==> src/rtl/ask4_pkg.sv <==
// Shared constants and level helpers for the 4-ASK transmit test source.
// Levels are signed 1s17; the outer level 3A is computed wide and clamped.
package ask4_pkg;

   localparam int LVL_W = 18;
   localparam int LFSR_W = 15;

   localparam logic [LFSR_W-1:0] LFSR_SEED_DEF = 15'h0001;

   // Gray-coded symbol alphabet, ordered from most negative to most positive level
   localparam logic [1:0] SYM_M3 = 2'b00;
   localparam logic [1:0] SYM_M1 = 2'b01;
   localparam logic [1:0] SYM_P1 = 2'b11;
   localparam logic [1:0] SYM_P3 = 2'b10;

   typedef logic signed [LVL_W-1:0] level_t;
   typedef logic signed [LVL_W+1:0] wide_t;

   localparam level_t LVL_MAX = 18'sd131071;
   localparam level_t LVL_MIN = -18'sd131072;
   localparam wide_t WIDE_MAX = 20'sd131071;
   localparam wide_t WIDE_MIN = -20'sd131072;

   function automatic level_t sat_level(input wide_t v);
      level_t r;
      if (v > WIDE_MAX) begin
         r = LVL_MAX;
      end else if (v < WIDE_MIN) begin
         r = LVL_MIN;
      end else begin
         r = level_t'(v[LVL_W-1:0]);
      end
      return r;
   endfunction

   // Negated terms are also clamped: -A and -3A can exceed +131071 for negative A
   function automatic level_t map_level(input logic [1:0] sym, input level_t a);
      wide_t a_w;
      wide_t a3_w;
      level_t r;
      a_w  = {{2{a[LVL_W-1]}}, a};
      a3_w = (a_w <<< 1) + a_w;
      case (sym)
         SYM_M3:  r = sat_level(-a3_w);
         SYM_M1:  r = sat_level(-a_w);
         SYM_P3:  r = sat_level(a3_w);
         default: r = a;
      endcase
      return r;
   endfunction

endpackage

==> src/rtl/prbs15_2step.sv <==
// PRBS15 (x^15+x^14+1) Fibonacci LFSR advanced two steps per strobe.
// Reloads the seed from the all-zero lock-up state and flags the period wrap.
module prbs15_2step
   import ask4_pkg::*;
#(
   parameter logic [LFSR_W-1:0] SEED = LFSR_SEED_DEF
) (
   input  logic       clk,
   input  logic       reset,
   input  logic       step_en,
   output logic [1:0] sym_next,
   output logic       wrap
);

   logic [LFSR_W-1:0] state;
   logic [LFSR_W-1:0] nxt;

   function automatic logic [LFSR_W-1:0] step1(input logic [LFSR_W-1:0] s);
      return {s[LFSR_W-2:0], s[LFSR_W-1] ^ s[LFSR_W-2]};
   endfunction

   always_comb begin
      nxt = step1(step1(state));
      if (state == '0) begin
         nxt = SEED;
      end
   end

   assign sym_next = nxt[1:0];

   // wrap is a registered one-clk pulse following the strobe that returns to the seed
   always_ff @(posedge clk) begin
      if (reset) begin
         state <= SEED;
         wrap  <= 1'b0;
      end else begin
         wrap <= step_en && (nxt == SEED);
         if (step_en) begin
            state <= nxt;
         end
      end
   end

endmodule

==> src/rtl/ask4_tx_symbol_gen.sv <==
// 4-ASK transmit test source: PRBS symbols, Gray-mapped sample-rate levels,
// delayed reference symbols for the receiver compare and a PRBS-wrap pulse.
module ask4_tx_symbol_gen
   import ask4_pkg::*;
#(
   parameter int                SYM_DELAY  = 2,
   parameter bit                ZERO_STUFF = 1'b1,
   parameter logic [LFSR_W-1:0] LFSR_SEED  = LFSR_SEED_DEF
) (
   input  logic                    clk,
   input  logic                    reset,
   input  logic                    sym_clk_en,
   input  logic                    smp_clk_en,
   input  logic signed [LVL_W-1:0] ref_level,
   output logic        [1:0]       sym_out,
   output logic signed [LVL_W-1:0] map_out,
   output logic        [1:0]       sym_ref,
   output logic                    clear_accum
);

   logic [1:0] sym_next;
   logic       pend;
   logic [1:0] dly [SYM_DELAY];

   prbs15_2step #(
      .SEED(LFSR_SEED)
   ) u_prbs (
      .clk      (clk),
      .reset    (reset),
      .step_en  (sym_clk_en),
      .sym_next (sym_next),
      .wrap     (clear_accum)
   );

   // pend marks a symbol not yet placed on a sample; a coincident sample consumes it at once
   always_ff @(posedge clk) begin
      if (reset) begin
         sym_out <= '0;
         map_out <= '0;
         pend    <= 1'b0;
      end else begin
         if (sym_clk_en) begin
            sym_out <= sym_next;
         end
         if (sym_clk_en && smp_clk_en) begin
            map_out <= map_level(sym_next, ref_level);
            pend    <= 1'b0;
         end else if (smp_clk_en) begin
            if (pend) begin
               map_out <= map_level(sym_out, ref_level);
               pend    <= 1'b0;
            end else if (ZERO_STUFF) begin
               map_out <= '0;
            end
         end else if (sym_clk_en) begin
            pend <= 1'b1;
         end
      end
   end

   always_ff @(posedge clk) begin
      if (reset) begin
         for (int i = 0; i < SYM_DELAY; i++) begin
            dly[i] <= '0;
         end
      end else if (sym_clk_en) begin
         dly[0] <= sym_out;
         for (int i = 1; i < SYM_DELAY; i++) begin
            dly[i] <= dly[i-1];
         end
      end
   end

   assign sym_ref = dly[SYM_DELAY-1];

endmodule

==> config.mk <==
export PLATFORM = asap7
export DESIGN_NAME = ask4_tx_symbol_gen
export DESIGN_NICKNAME = d
export VERILOG_FILES = /design/src/rtl/ask4_pkg.sv /design/src/rtl/prbs15_2step.sv /design/src/rtl/ask4_tx_symbol_gen.sv
export SDC_FILE = /design/constraint.sdc
export NUM_CORES = 1
export LEC_CHECK = 0
export BUFFER_PORTS_ARGS = -buffer_cell BUFx4_ASAP7_75t_R
export CORE_MARGIN = 1.5
export CORE_UTILIZATION = 50
export CORNER = BC
export CTS_CLUSTER_DIAMETER = 15
export DETAILED_ROUTE_END_ITERATION = 8
export GPL_ROUTABILITY_DRIVEN = 0
export PLACE_DENSITY = 0.7
export SYNTH_ARGS = -nofsm -noshare
export SYNTH_HDL_FRONTEND = slang
export SYNTH_SLANG_ARGS = --single-unit
==> constraint.sdc <==
# times in ps, capacitances in fF
create_clock -name clk -period 380 [get_ports clk]
set_clock_uncertainty 10 [all_clocks]
set_input_delay 76 -clock clk [delete_from_list [all_inputs] [get_ports clk]]
set_output_delay 76 -clock clk [all_outputs]
set_load 2 [all_outputs]
* After elaboration in Yosys (flattened, before gate mapping)
Memory sizes are Yosys's and may differ from the RTL's.
Index checks and enable logic that the tools add are counted.
** Word-level totals
- Flip-flop bits (word level) :: 37
- Memory bits (writable) :: 4
- Input bits :: 22
- Logic and storage cells :: 50
- Memories kept :: 1
** Cells by class
- Add/subtract/negate cells :: 3
- $lt $le $gt $ge :: 6
- Eq/ne operators :: 5
- Mux-type cells :: 19
- Bitwise logic cells :: 4
- Reductions and logical operators :: 7
** Memories
- dly :: words 2, bits a word 2, rd ports 2, clocked after memory_dff 0, write ports 2, RTL line ask4_tx_symbol_gen.sv:23 : logic [1:0] dly [SYM_DELAY];
** Operators with widths (number)
- 2-to-1 mux 18 bit :: 9
- one-hot mux 18 bit (3 select lines) :: 2
- greater-than comparator 20 x 18 -> 1 bit, second input constant :: 3
- less-than comparator 20 x 18 -> 1 bit, second input constant :: 3
- adder 19 x 18 -> 20 bit :: 1
- negation 18 -> 20 bit :: 1
- negation 20 bit :: 1
- equality test 15 x 1 -> 1 bit, second input constant :: 1
- logical NOT 15 bit :: 1
- 2-to-1 mux 15 bit :: 1
- 2-to-1 mux 1 bit :: 5
- equality test 2 x 1 -> 1 bit, second input constant :: 2
- equality test 2 bit, second input constant :: 2
- logical NOT 2 bit :: 2
- 2-to-1 mux 2 bit :: 2
- OR reduction 3 bit :: 1
- logical AND 1 bit :: 2
- bitwise OR 1 bit :: 2
- nonzero test 2 bit :: 1
- XOR 1 bit :: 2

* Longest topological paths before layout
Gate-level depths: netlist of the first run.
- Depth after elaboration :: 9
- Mapped depth :: 13
- Gate-level depth less buffers :: 10

* By module
A second synthesis of the first run with hierarchy kept.
** Unflattened totals
- Cells, all modules :: 702
- Area, all modules :: 76.851 um^2
** By module, submodules not included
- ask4_tx_symbol_gen :: times used 1, cells each 624, area each 66.558 um^2
- prbs15_2step :: times used 1, cells each 78, area each 10.293 um^2

* Worst setup path after synthesis of the first run
Ideal clock, no wire load.
- Path type :: input to register
- Start :: input port ref_level[4]
- End :: register map_out[14]
- Arrival time :: 333.1 ps
- Slack :: 21.8 ps
- Stages :: 13
- Cell sequence :: BUFx2 -> OR5x1 -> OR4x1 -> BUFx6f -> OR3x1 -> BUFx6f -> NOR3x1 -> BUFx3 -> NOR2x1 -> AO21x1 -> OAI21x1 -> OA21x2 -> OA21x2
** On the way
- Word-level cells in the longest chain between the ends :: 9
** Ends and longest elaborated chain
- from (decl) :: RTL line ask4_tx_symbol_gen.sv:14 : input logic signed [LVL_W-1:0] ref_level,
- adder 19 x 18 -> 20 bit :: RTL line ask4_pkg.sv:42 : a3_w = (a_w <<< 1) + a_w;
- negation 20 bit :: RTL line ask4_pkg.sv:44 : SYM_M3: r = sat_level(-a3_w);
- less-than comparator 20 x 18 -> 1 bit :: RTL line ask4_pkg.sv:28 : end else if (v < WIDE_MIN) begin
- 2-to-1 mux 18 bit :: RTL line ask4_pkg.sv:28
- 2-to-1 mux 18 bit :: RTL line ask4_pkg.sv:26 : if (v > WIDE_MAX) begin
- one-hot mux 18 bit (3 select lines) :: RTL line ask4_pkg.sv:43 : case (sym)
- 2-to-1 mux 18 bit :: RTL line ask4_tx_symbol_gen.sv:49 : if (pend) begin
- 2-to-1 mux 18 bit :: RTL line ask4_tx_symbol_gen.sv:48 : end else if (smp_clk_en) begin
- 2-to-1 mux 18 bit (*) :: RTL line ask4_tx_symbol_gen.sv:45 : if (sym_clk_en && smp_clk_en) begin
- to (signal assigned) :: RTL line ask4_tx_symbol_gen.sv:46 : map_out <= map_level(sym_next, ref_level);
- to (signal assigned) :: RTL line ask4_tx_symbol_gen.sv:50 : map_out <= map_level(sym_out, ref_level);
- to (decl) :: RTL line ask4_tx_symbol_gen.sv:16 : output logic signed [LVL_W-1:0] map_out,
Every way passes the cells marked *; elsewhere a longest branch is shown, timed or not. The select of a mux whose other input is x is not followed.
A chain may end at the register's enable or synchronous reset.

* Worst setup path in the final report of the first run
- Start :: input port ref_level[13]
- End :: register map_out[16]
Same word-level chain as after synthesis.

==> results of run 1 <==
-- cells by family (layout without fill, tap and decap cells) --
family	Yosys count	after routing	share of synthesized area
flops	40	40	0.151
simple gates	198	198	0.234
xor+xnor	43	43	0.0895
compound gates	283	283	0.418
buf+inv	135	145	0.107
-- per-layer routing --
metal | share of wire | global-route usage | up-vias | wire length, um
M1 | - | - | 2511 | -
M2 | 0.37 | 0.223 | 3549 | 703
M3 | 0.48 | 0.186 | 546 | 915
M4 | 0.13 | 0.0224 | 60 | 246
M5 | 0.027 | 0.0222 | 2 | 51
M6 | 0 | 0 | 0 | 0
M7 | 0 | 0 | - | 0
-- where the power goes --
part | internal (mW) | total, mW | switching (mW)
Clock | 0.0705 | 0.132 | 0.0613
Sequential | 0.173 | 0.181 | 0.00831
Combinational | 0.170 | 0.343 | 0.172
-- state kept, by name (all words and copies together), names as in the netlist --
register,flops
dly,4
map_out,18
pend,1
sym_out,1
u_prbs.state,15
u_prbs.wrap,1
-- worst paths after layout --
check,startpoint,endpoint,slack (ps),cells after the start
worst min-delay path,map_out[10],map_out[10],32,1
worst max register to register,u_prbs.state[8],map_out[12],88,9
worst min register to register,map_out[10],map_out[10],32,1
worst max-delay path,ref_level[13],map_out[16],51,12
-- cells in the final DEF, fill, tap and decap left out, types with 2 or more instances in the layout --
cell type and n:
OA211x2_ASAP7_75t_R 46, DFFHQNx1_ASAP7_75t_R 40, AND4x1_ASAP7_75t_R 8, NOR2x1_ASAP7_75t_R 29
AO21x1_ASAP7_75t_R 74, OA21x2_ASAP7_75t_R 62, INVx1_ASAP7_75t_R 64, OR2x2_ASAP7_75t_R 21
OA222x2_ASAP7_75t_R 2, XNOR2x2_ASAP7_75t_R 35, BUFx6f_ASAP7_75t_R 2, XOR2x2_ASAP7_75t_R 7
AOI221x1_ASAP7_75t_R 4, OAI21x1_ASAP7_75t_R 20, NAND2x1_ASAP7_75t_R 43, BUFx3_ASAP7_75t_R 27
OR3x1_ASAP7_75t_R 29, NOR3x1_ASAP7_75t_R 3, OA22x2_ASAP7_75t_R 4, AO32x1_ASAP7_75t_R 8
AND3x1_ASAP7_75t_R 21, OR4x1_ASAP7_75t_R 7, AND2x2_ASAP7_75t_R 31, BUFx4_ASAP7_75t_R 49
AOI22x1_ASAP7_75t_R 6, AO211x2_ASAP7_75t_R 2, NAND3x1_ASAP7_75t_R 2, AOI211x1_ASAP7_75t_R 6
AO22x1_ASAP7_75t_R 3, AOI21x1_ASAP7_75t_R 16, OR5x1_ASAP7_75t_R 2, AO221x1_ASAP7_75t_R 25
-- final cells by class --
type / instances / area [sq um] / share of cell area
clock buffers: 6 / 0.948 / 0.0115
clock inverters: 2 / 0.190 / 0.00229
inverters: 64 / 2.80 / 0.0339
multi-input cells: 524 / 57.3 / 0.693
flip-flops and latches: 40 / 11.7 / 0.141
well taps: 90 / 2.62 / 0.0317
repair buffers: 73 / 7.14 / 0.0864
-- synthesized netlist by cell type (2+ instances only) --
| cell | n |
|---|---|
| OAI21x1_ASAP7_75t_R | 20 |
| XOR2x2_ASAP7_75t_R | 7 |
| AOI21x1_ASAP7_75t_R | 16 |
| AOI221x1_ASAP7_75t_R | 4 |
| OA211x2_ASAP7_75t_R | 46 |
| AOI211x1_ASAP7_75t_R | 6 |
| AO22x1_ASAP7_75t_R | 3 |
| NOR2x1_ASAP7_75t_R | 29 |
| AO221x1_ASAP7_75t_R | 25 |
| OR5x1_ASAP7_75t_R | 2 |
| OR2x2_ASAP7_75t_R | 21 |
| AO32x1_ASAP7_75t_R | 8 |
| BUFx6f_ASAP7_75t_R | 3 |
| INVx1_ASAP7_75t_R | 64 |
| OA22x2_ASAP7_75t_R | 4 |
| NOR3x1_ASAP7_75t_R | 3 |
| BUFx3_ASAP7_75t_R | 6 |
| NAND2x1_ASAP7_75t_R | 43 |
| AOI22x1_ASAP7_75t_R | 6 |
| AO211x2_ASAP7_75t_R | 2 |
| AND4x1_ASAP7_75t_R | 8 |
| OR4x1_ASAP7_75t_R | 7 |
| AND3x1_ASAP7_75t_R | 21 |
| DFFHQNx1_ASAP7_75t_R | 40 |
| AND2x2_ASAP7_75t_R | 31 |
| OR3x1_ASAP7_75t_R | 29 |
| OA21x2_ASAP7_75t_R | 62 |
| AO21x1_ASAP7_75t_R | 74 |
| NAND3x1_ASAP7_75t_R | 2 |
| OA222x2_ASAP7_75t_R | 2 |
| BUFx2_ASAP7_75t_R | 62 |
| XNOR2x2_ASAP7_75t_R | 35 |
-- per-stage QoR --
step | std cells | hold slack, ps | worst slack, ps | instance area (sq um)
2_1_floorplan | 699 | 29.6 | 21.8 | 77.3
3_3_place_gp | 791 | 32.2 | 6.98 | 81.5
3_5_place_dp | 791 | 31.7 | 5.12 | 81.5
4_1_cts | 799 | 32.2 | 55.8 | 82.7
5_1_grt | 799 | 33.7 | 46.0 | 82.7
6_report | 799 | 32.1 | 50.8 | 82.7
-- worst max-delay path: stages --
cell and delay (ps):
BUFx4_ASAP7_75t_R 24, AO21x1_ASAP7_75t_R 22, AO22x2_ASAP7_75t_R 25, OA211x2_ASAP7_75t_R 26, AND2x2_ASAP7_75t_R 16, AOI211x1_ASAP7_75t_R 17, BUFx3_ASAP7_75t_R 19, AOI21x1_ASAP7_75t_R 25
AO21x1_ASAP7_75t_R 32, AO221x1_ASAP7_75t_R 28, AO222x2_ASAP7_75t_R 30, AO21x1_ASAP7_75t_R 15
==> metrics.md, run 1 <==
| Metric | Value |
|---|---|
| Max H-tree Level | 2 |
| Area leader, netlist | DFFHQNx1_ASAP7_75t_R |
| Main area contributors after synthesis | DFFHQNx1_ASAP7_75t_R 15%, AO21x1_ASAP7_75t_R 8.4%, OA21x2_ASAP7_75t_R 8.2% |
| Arrival time of data at the critical path endpoint | 361 ps |
| Wire length of the first global-routing pass | 3.01 mm |
| Yosys top cell area share | 0.151 |
| Clock latency of the later-clocked register in the worst-skew pair | 44 ps |
| Reg clk slew, reported paths | 19 ps |
| Total routing usage reported by global routing | 0.0940 |
| Highest Clock Rate | 3040 MHz |
| Die Area | 238 sq um |
| Overall power consumption | 0.656 mW |
| # nets final | 730 |
| Unique masters post-synth | 40 |
| Leak pwr | 54.0 nW |
| Post-synthesis sequential area ratio | 0.151 |
| Routed wire length | 1.92 mm |
| Register bit total from synthesis | 40 |
| Area growth from synthesis to layout | 7.02% |
| Cells resized by post-CTS repair | 0 |
| Syn_nets | 721 |
| WL/cell | 2.40 um |
| Via-per-instance ratio | 8.35 |
| CTS tree | done |
| Required time of the critical path | 412 ps |
| CP startpoint kind | input pin |
| Number of instances in the synthesized netlist | 699 |
| Number of clock sinks seen by CTS | 40 |
| Slew at the pin closest to its max-slew limit | 119 ps |
| Overall overflow remaining after global route | 0 |
| FP Rows | 45 |
| DRC violations left | 0 |
| Post-layout util | 0.550 |
| Total negative slack for setup checks | 0 ps |
| Worst-path maximum fanout | 13 |
| Number of warning messages in the yosys log | 1 |
| Remaining max-slew budget at the tightest pin | 0.628 |
| CTS Hold Bufs | 0 |
| Critical path capture point type | flop |
| Final setup violating endpoints | 0 |
| Core region area | 150 sq um |
| Mean area per synthesized cell | 0.111 sq um |
| I/O pin total | 45 |
| Fraction of final layout cells with drive strength greater than 1 | 0.419 |
| First-iteration detailed-routing DRC count | 202 |
| Total standard cell area after synthesis | 77.3 sq um |
| Top flip-flop cell by instance count after synthesis | DFFHQNx1_ASAP7_75t_R |
| Dpl hpwl | 1.47 mm |
| Number of detailed-route iterations in the first pass | 4 |
| Final count of pins violating max slew | 0 |
| Chip width | 15.4 um |
| Pin count of the biggest net entering global routing | 35 |
| Final Hold Viols | 0 |
| Async S/R FF share, synth | 0 |
| Classification of the worst-slack hold path | flop to flop |
| Antenna diode instance count | 0 |
| Setup repair after global routing missed its margin | no |
| PwrDens | 7930 nW/um^2 |
| Result of the run | completed |
| Via count of the first global-routing pass | 5880 |
| Portion of the clock cycle consumed by the worst path in the final layout | 0.866 |
| Antenna Nets Post-Route | 0 |
| Count of fill cells added during filler insertion | 816 |
| Die height | 15.4 um |
| Post-CTS repair timing setup buffer count | 0 |
| Vias post-DR | 6668 |
| Max Cap Viol | 0 |
| Inserted Clock Buffers | 5 |
| Initial core utilization | 0.514 |
| Input/output buffers | 44 |
| Root buffer cell | BUFx4_ASAP7_75t_R |
| Setup CP Type | input pin to flop |
| Max Buffers Root-to-Sink | 2 |
| VDD IR-drop max | 2260 uV |
| Post-layout minimum cycle time | 329 ps |
No activity file was read; power rests on OpenSTA's default activity.
==> run 2: changes to the inputs <==
ABC_AREA = 1   (was not set)
==> run 2 against run 1 <==
Power is 2.6% lower. Global-route usage shrank 0.40 points. Via count decreased by 3.6%. Non-clock buffer count fell by 14. Design area increased by 6.7%. Register-to-register slack got worse by 2 ps. Maximum frequency grew 6.6%. Worst setup slack improved by 20 ps. Sequential power fell by 5%.
==> metrics.md, run 2 <==
| Metric | Value |
|---|---|
| Post-CTS repair timing setup buffer count | 0 (unchanged) |
| Crit path top cell by count | NOR2x2_ASAP7_75t_R |
| Post-layout minimum cycle time | 309 ps (-20.3 ps) |
| Highest Clock Rate | 3240 MHz (+6.6%) |
| Remaining max-slew budget at the tightest pin | 0.491 (-0.137) |
| CTS Hold Bufs | 0 (unchanged) |
| Number of warning messages in the yosys log | 1 (unchanged) |
| Leak pwr | 54.9 nW (+1.7%) |
| Max H-tree Level | 2 (unchanged) |
| Chip width | 16.0 um (+3.8%) |
| Total negative slack for setup checks | 0 ps (unchanged) |
| Total standard cell area after synthesis | 84.8 sq um (+9.7%) |
| Arrival time of data at the critical path endpoint | 341 ps (-19 ps) |
| Post-synthesis sequential area ratio | 0.138 (-0.0134) |
| Die height | 16.0 um (+3.8%) |
| Cells resized by post-CTS repair | 0 (unchanged) |
| Slew at the pin closest to its max-slew limit | 163 ps (+44.0 ps) |
| Min-Delay Path Depth | 1 (unchanged) |
| GR Layer Usage M3 | 0.197 (+0.0103) |
| Via count of the first global-routing pass | 5950 (+1.2%) |
| Register name with the most flops | map_out |
| Commonest non-fill, non-tap cells in the layout | 102 x AOI21x1_ASAP7_75t_R, 99 x OAI21x1_ASAP7_75t_R, 87 x INVx1_ASAP7_75t_R |
| Via-per-instance ratio | 7.49 (-10%) |
| Hold_ws | 26.2 ps (-5.94 ps) |
| Reg clk slew, reported paths | 22 ps (+2 ps) |
| Number of instances in the synthesized netlist | 750 (+7.3%) |
| Cell types with the highest counts after synthesis | 102 x AOI21x1_ASAP7_75t_R, 99 x OAI21x1_ASAP7_75t_R, 87 x INVx1_ASAP7_75t_R, 75 x NAND2x1_ASAP7_75t_R, 55 x OA21x2_ASAP7_75t_R |
| Worst setup path startpoint | ref_level[1] |
| Fraction of final layout cells with drive strength greater than 1 | 0.296 (-0.123) |
| Cells along the critical path | BUFx4, NOR2x2, NAND2x2, NOR2x2, NAND2x2, NOR2x2, NAND2x2, NOR2x2, NAND2x2, NOR2x2, AOI21x1, OAI21x1, AOI21x1, NAND2x1, AOI21x1, AOI21x1 |
| Wire length on M3 | 1.00 mm (+9.4%) |
| I/O pin total | 45 (unchanged) |
| Area growth from synthesis to layout | 4.09% |
| Worst-case setup margin in the final layout | 71.1 ps (+20.3 ps) |
| CP max stage cell | NOR2x2_ASAP7_75t_R |
| Root buffer cell | BUFx4_ASAP7_75t_R |
| VDD IR-drop max | 2750 uV (+22%) |
| Max Cap Viol | 0 (unchanged) |
| Detail Route M4 WL | 151 um (-39%) |
| Delay of the slowest cell on the worst path | 30 ps (-2 ps) |
| Post-Place Worst Slack | 24.5 ps (+19.4 ps) |
| Number of clock sinks seen by CTS | 40 (unchanged) |
| M2 wire length | 735 um (+4.6%) |
| FP Rows | 47 (+4.4%) |
| GR Layer Usage M4 | 0.0117 (-0.0107) |
| Core region area | 164 sq um (+9.5%) |
| Result of the run | completed |
| Pin count of the biggest net entering global routing | 33 (-5.7%) |
| Worst-path maximum fanout | 12 (-1) |
| Leading cell type by number of instances after synthesis | AOI21x1_ASAP7_75t_R |
| Setup CP Type | input pin to flop |
| Inserted Clock Buffers | 5 (unchanged) |
| R2r endpoint | map_out[10] |
| Total routing usage reported by global routing | 0.0900 (-0.00402) |
| Max Buffers Root-to-Sink | 2 (unchanged) |
| Syn_nets | 772 (+7.1%) |
| Wire length of the first global-routing pass | 3.09 mm (+2.6%) |
| Dpl hpwl | 1.50 mm (+1.8%) |
| Critical hold path startpoint | u_prbs.state[8] |
| Depth of the worst register-to-register path | 10 (+1) |
| Final count of pins violating max slew | 0 (unchanged) |
| M2 demand-to-capacity share in global routing | 0.209 (-0.0136) |
| Critical path capture point type | flop |
| Global route hottest layer | M2 |
| # nets final | 785 (+7.5%) |
| First-iteration detailed-routing DRC count | 62 (-69%) |
| Setup repair after global routing missed its margin | no |
| Largest registers | map_out (18), u_prbs.state (15), dly (4) |
| Vias post-DR | 6430 (-3.6%) |
| Required time of the critical path | 413 ps (about the same) |
| Async S/R FF share, synth | 0 (unchanged) |
| Startpoint of the worst-slack reg-to-reg timing path | u_prbs.state[9] |
| Clock latency of the later-clocked register in the worst-skew pair | 44 ps (about the same) |
| Portion of the clock cycle consumed by the worst path in the final layout | 0.813 (-0.0534) |
| Top flip-flop cell by instance count after synthesis | DFFHQNx1_ASAP7_75t_R |
| Max FFs per register | 18 (unchanged) |
| Mean area per synthesized cell | 0.113 sq um (+2.3%) |
| Unique masters post-synth | 33 (-18%) |
| Input/output buffers | 44 (unchanged) |
| Leading cell type in the layout, fill and taps excluded | AOI21x1_ASAP7_75t_R |
| Final Hold Viols | 0 (unchanged) |
| Die Area | 257 sq um (+7.8%) |
| DRC violations left | 0 (unchanged) |
| Register bit total from synthesis | 40 (unchanged) |
| Antenna diode instance count | 0 (unchanged) |
| Worst hold endpoint | u_prbs.state[10] |
| Antenna Nets Post-Route | 0 (unchanged) |
| WL/cell | 2.23 um (-6.8%) |
| CTS tree | done |
| CP startpoint kind | input pin |
| Routed wire length | 1.92 mm (about the same) |
| PwrDens | 7240 nW/um^2 (-8.8%) |
| Initial core utilization | 0.515 (+0.00121) |
| Worst R2R Setup Slack | 86 ps (-2 ps) |
| Final setup violating endpoints | 0 (unchanged) |
| Overall overflow remaining after global route | 0 (unchanged) |
| Main area contributors after synthesis | AOI21x1_ASAP7_75t_R 14%, DFFHQNx1_ASAP7_75t_R 14%, OAI21x1_ASAP7_75t_R 14% |
| Yosys top cell area share | 0.140 (-0.0106) |
| Classification of the worst-slack hold path | flop to flop |
| Number of detailed-route iterations in the first pass | 4 (unchanged) |
| Area leader, netlist | AOI21x1_ASAP7_75t_R |
-- run 2: cell count changes after synthesis, moves of 30 or more --
| cell | before | now |
|---|---|---|
| NAND2x1_ASAP7_75t_R | 43 | 75 |
| XOR2x2_ASAP7_75t_R | 7 | 37 |
| OAI21x1_ASAP7_75t_R | 20 | 99 |
| AOI21x1_ASAP7_75t_R | 16 | 102 |
| BUFx2_ASAP7_75t_R | 62 | 23 |
| OA211x2_ASAP7_75t_R | 46 | 2 |
-- run 2: per-stage QoR --
step	util	total power, mW	instances	instance area, sq um
CTS	0.537	0.640	858	88.2
global route	0.537	0.659	858	88.2
floorplan	-	0.503	750	84.8
detailed placement	0.532	0.541	850	87.4
global placement	0.532	0.538	850	87.4
finish	0.537	0.638	858	88.2
-- run 2: worst max-delay path, delay by kind of cell --
family / cells / cell delay [ps]
buffers and inverters: 1 / 22
and+or+nand+nor: 10 / 160
AOI/OAI and AO/OA: 5 / 71
-- run 2: power by group --
group / switching, mW / total, mW / internal (mW) / leakage [nW]
Combinational: 0.212 / 0.364 / 0.152 / 47.8
Sequential: 0.00490 / 0.172 / 0.167 / 6.50
Clock: 0.0609 / 0.103 / 0.0416 / 0.598
Total: 0.278 / 0.638 / 0.360 / 54.9
-- run 2: how the worst max path moves through the flow --
stage,endpoint,cells after the start,slack [ps]
CTS,map_out[6],14,76
global route,map_out[8],16,63
finish,map_out[10],16,71
floorplan,map_out[4],14,48
detailed placement,map_out[10],16,25
global placement,map_out[4],14,28
-- run 2: cell type report --
class,instances,area (sq um)
fillers,899,76.2
multi-input cells,568,63.2
flip-flops and latches,40,11.7
repair buffers,59,5.92
inverters,89,3.92
well taps,94,2.74
clock buffers,6,0.627
clock inverters,2,0.175
-- run 2: cell families (layout without fill, tap and decap cells) --
kind of cell,count (synthesis),in the layout,synth area share
AO/OA/AOI/OAI,326,326,0.429
AND/OR/NAND/NOR,188,188,0.214
buffers and inverters,142,156,0.117
XOR/XNOR,54,54,0.102
flip-flops,40,40,0.138
-- run 2: per-layer routing --
layer	up-vias	share of wire
M5	0	0.015
M6	0	0
M1	2501	-
M4	40	0.079
M3	352	0.52
M2	3537	0.38
M7	-	0
==> run 3: changes to the inputs <==
PLACE_DENSITY = 0.73   (was 0.7)
clock period = 280 ps   (was 380 ps; I/O delays follow)
==> run 3 against run 2 <==
Non-clock buffer count is 130 higher. Combinational power up 58%. Count of clock-buffer cells in the layout unchanged. Utilization is 7.7 points higher. Highest routed layer unchanged. Worst setup slack worse by 61 ps. Largest power group unchanged.
==> metrics.md, run 3 (synthesized netlist as in run 2, its figures left out) <==
| Metric | Value |
|---|---|
| Result of the run | completed |
| Max H-tree Level | 2 (unchanged) |
| WL/cell | 1.98 um (-11%) |
| Wire length of the first global-routing pass | 3.23 mm (+4.6%) |
| Setup CP Type | input pin to flop |
| Die Area | 257 sq um (unchanged) |
| CTS Hold Bufs | 0 (unchanged) |
| Via count of the first global-routing pass | 6650 (+12%) |
| Leading cell type in the layout, fill and taps excluded | BUFx3_ASAP7_75t_R |
| Number of detailed-route iterations in the first pass | 3 (-1) |
| Classification of the worst-slack hold path | flop to flop |
| Cells resized by post-CTS repair | 0 (unchanged) |
| Initial core utilization | 0.515 (unchanged) |
| Max Buffers Root-to-Sink | 2 (unchanged) |
| Routed wire length | 1.96 mm (+2.1%) |
| Register name with the most flops | map_out |
| First-iteration detailed-routing DRC count | 133 (+110%) |
| Inserted Clock Buffers | 5 (unchanged) |
| Placed cell count | 980 (+15%) |
| Vias post-DR | 6950 (+8.1%) |
| Total routing usage reported by global routing | 0.0931 (+0.00309) |
| Final count of pins violating max slew | 0 (unchanged) |
| Leak pwr | 66.7 nW (+22%) |
| Final setup violating endpoints | 0 (unchanged) |
| Detail Route M4 WL | 166 um (+9.9%) |
| Input/output buffers | 44 (unchanged) |
| Core region area | 164 sq um (unchanged) |
| CTS tree | done |
| VDD IR-drop max | 3410 uV (+24%) |
| # nets final | 915 (+17%) |
| Final Hold Viols | 0 (unchanged) |
| FP Rows | 47 (unchanged) |
| Setup repair after global routing missed its margin | no |
| I/O pin total | 45 (unchanged) |
| Area growth from synthesis to layout | 19.1% |
| Uppermost layer routed | M5 |
| Reg clk slew, reported paths | 20 ps (about the same) |
| Fraction of final layout cells with drive strength greater than 1 | 0.404 (+0.108) |
| Highest Clock Rate | 3710 MHz |
| Count of fill cells added during filler insertion | 884 (-1.7%) |
| Die height | 16.0 um (unchanged) |
| PwrDens | 9780 nW/um^2 (+35%) |
| Arrival time of data at the critical path endpoint | 294 ps (-48 ps) |
| Antenna Nets Post-Route | 0 (unchanged) |
| Required time of the critical path | 304 ps (-108 ps) |
| Antenna diode instance count | 0 (unchanged) |
| Max FFs per register | 18 (unchanged) |
| Slew at the pin closest to its max-slew limit | 112 ps (-51.3 ps) |
| Max Cap Viol | 0 (unchanged) |
| M2 wire length | 710 um (-3.4%) |
| Post-CTS repair timing setup buffer count | 0 (unchanged) |
| Worst-path maximum fanout | 14 (+2) |
| Dpl hpwl | 1.62 mm (+8.2%) |
| Post-Place Worst Slack | -34.6 ps (-59.1 ps) |
| Worst-case setup margin in the final layout | 10.5 ps (-60.6 ps) |
| Post-layout minimum cycle time | 270 ps |
| Number of clock sinks seen by CTS | 40 (unchanged) |
| Clock latency of the later-clocked register in the worst-skew pair | 43 ps (about the same) |
| Pin count of the biggest net entering global routing | 37 (+12%) |
| Critical path capture point type | flop |
| CP startpoint kind | input pin |
| DRC violations left | 0 (unchanged) |
| Commonest non-fill, non-tap cells in the layout | 131 x BUFx3_ASAP7_75t_R, 102 x AOI21x1_ASAP7_75t_R, 99 x OAI21x1_ASAP7_75t_R |
| Portion of the clock cycle consumed by the worst path in the final layout | 0.963 |
| Remaining max-slew budget at the tightest pin | 0.651 (+0.160) |
| Via-per-instance ratio | 7.03 (-6.1%) |
| Root buffer cell | BUFx4_ASAP7_75t_R |
| Wire length on M3 | 1.03 mm (+2.9%) |
| Chip width | 16.0 um (unchanged) |
| Largest registers | map_out (18), u_prbs.state (15), dly (4) |
| Overall overflow remaining after global route | 0 (unchanged) |
| Post-route insts no fill | 988 (+15%) |
-- run 3: changes by cell type in the layout (fill, tap and decap cells not counted), moves of 2 or more --
cell,previous run,this run
BUFx3_ASAP7_75t_R,13,131
BUFx6f_ASAP7_75t_R,2,14
NAND2x1_ASAP7_75t_R,75,73
NAND2x2_ASAP7_75t_R,6,8
-- run 3: layout make-up --
class                   instances  area, sq um  share of cell area
well taps                      94         2.74              0.0271
multi-input cells             568         63.5               0.629
clock buffers                   6        0.948             0.00939
flip-flops and latches         40         11.7               0.116
clock inverters                 2        0.190             0.00188
repair buffers                189         18.0               0.178
inverters                      89         3.92              0.0388
-- run 3: layer usage --
layer  up-vias  track usage
M7           -            0
M2        3741        0.208
M1        2760            -
M4          52       0.0137
M5           0       0.0170
M6           0            0
M3         397        0.205
-- run 3: worst max-delay path, cell delays in order --
cell and delay, ps:
BUFx4_ASAP7_75t_R 19, XOR2x2_ASAP7_75t_R 24, NAND2x2_ASAP7_75t_R 12, NOR2x1_ASAP7_75t_R 14
AOI21x1_ASAP7_75t_R 20, OAI21x1_ASAP7_75t_R 24, XOR2x1_ASAP7_75t_R 25, AOI21x1_ASAP7_75t_R 16
BUFx6f_ASAP7_75t_R 23, NOR3x1_ASAP7_75t_R 19, OAI21x1_ASAP7_75t_R 13, AOI21x1_ASAP7_75t_R 10
AOI21x1_ASAP7_75t_R 11
-- run 3: stage by stage --
stage	power [mW]	TNS (ps)	cell area (sq um)	util	hold slack, ps
floorplan	0.687	-464	85.5	-	25.1
global route	1.02	0	101	0.614	28.4
finish	0.988	0	101	0.614	26.6
global placement	0.807	-514	99.8	0.607	27.4
detailed placement	0.814	-576	99.8	0.607	27.7
CTS	0.989	0	101	0.614	25.9
-- run 3: final timing paths --
kind / from / cells after the start / to / slack (ps)
hold / removal: u_prbs.state[2] / 1 / u_prbs.state[4] / 27
setup / recovery: ref_level[15] / 13 / map_out[9] / 10
hold reg to reg: u_prbs.state[2] / 1 / u_prbs.state[4] / 27
setup reg to reg: u_prbs.state[7] / 11 / map_out[3] / 19
-- run 3: where the power goes --
group          internal, mW  total [mW]  switching, mW
logic                 0.268       0.574          0.305
registers             0.226       0.233        0.00702
clock network        0.0956       0.180         0.0848
total                 0.590       0.988          0.397
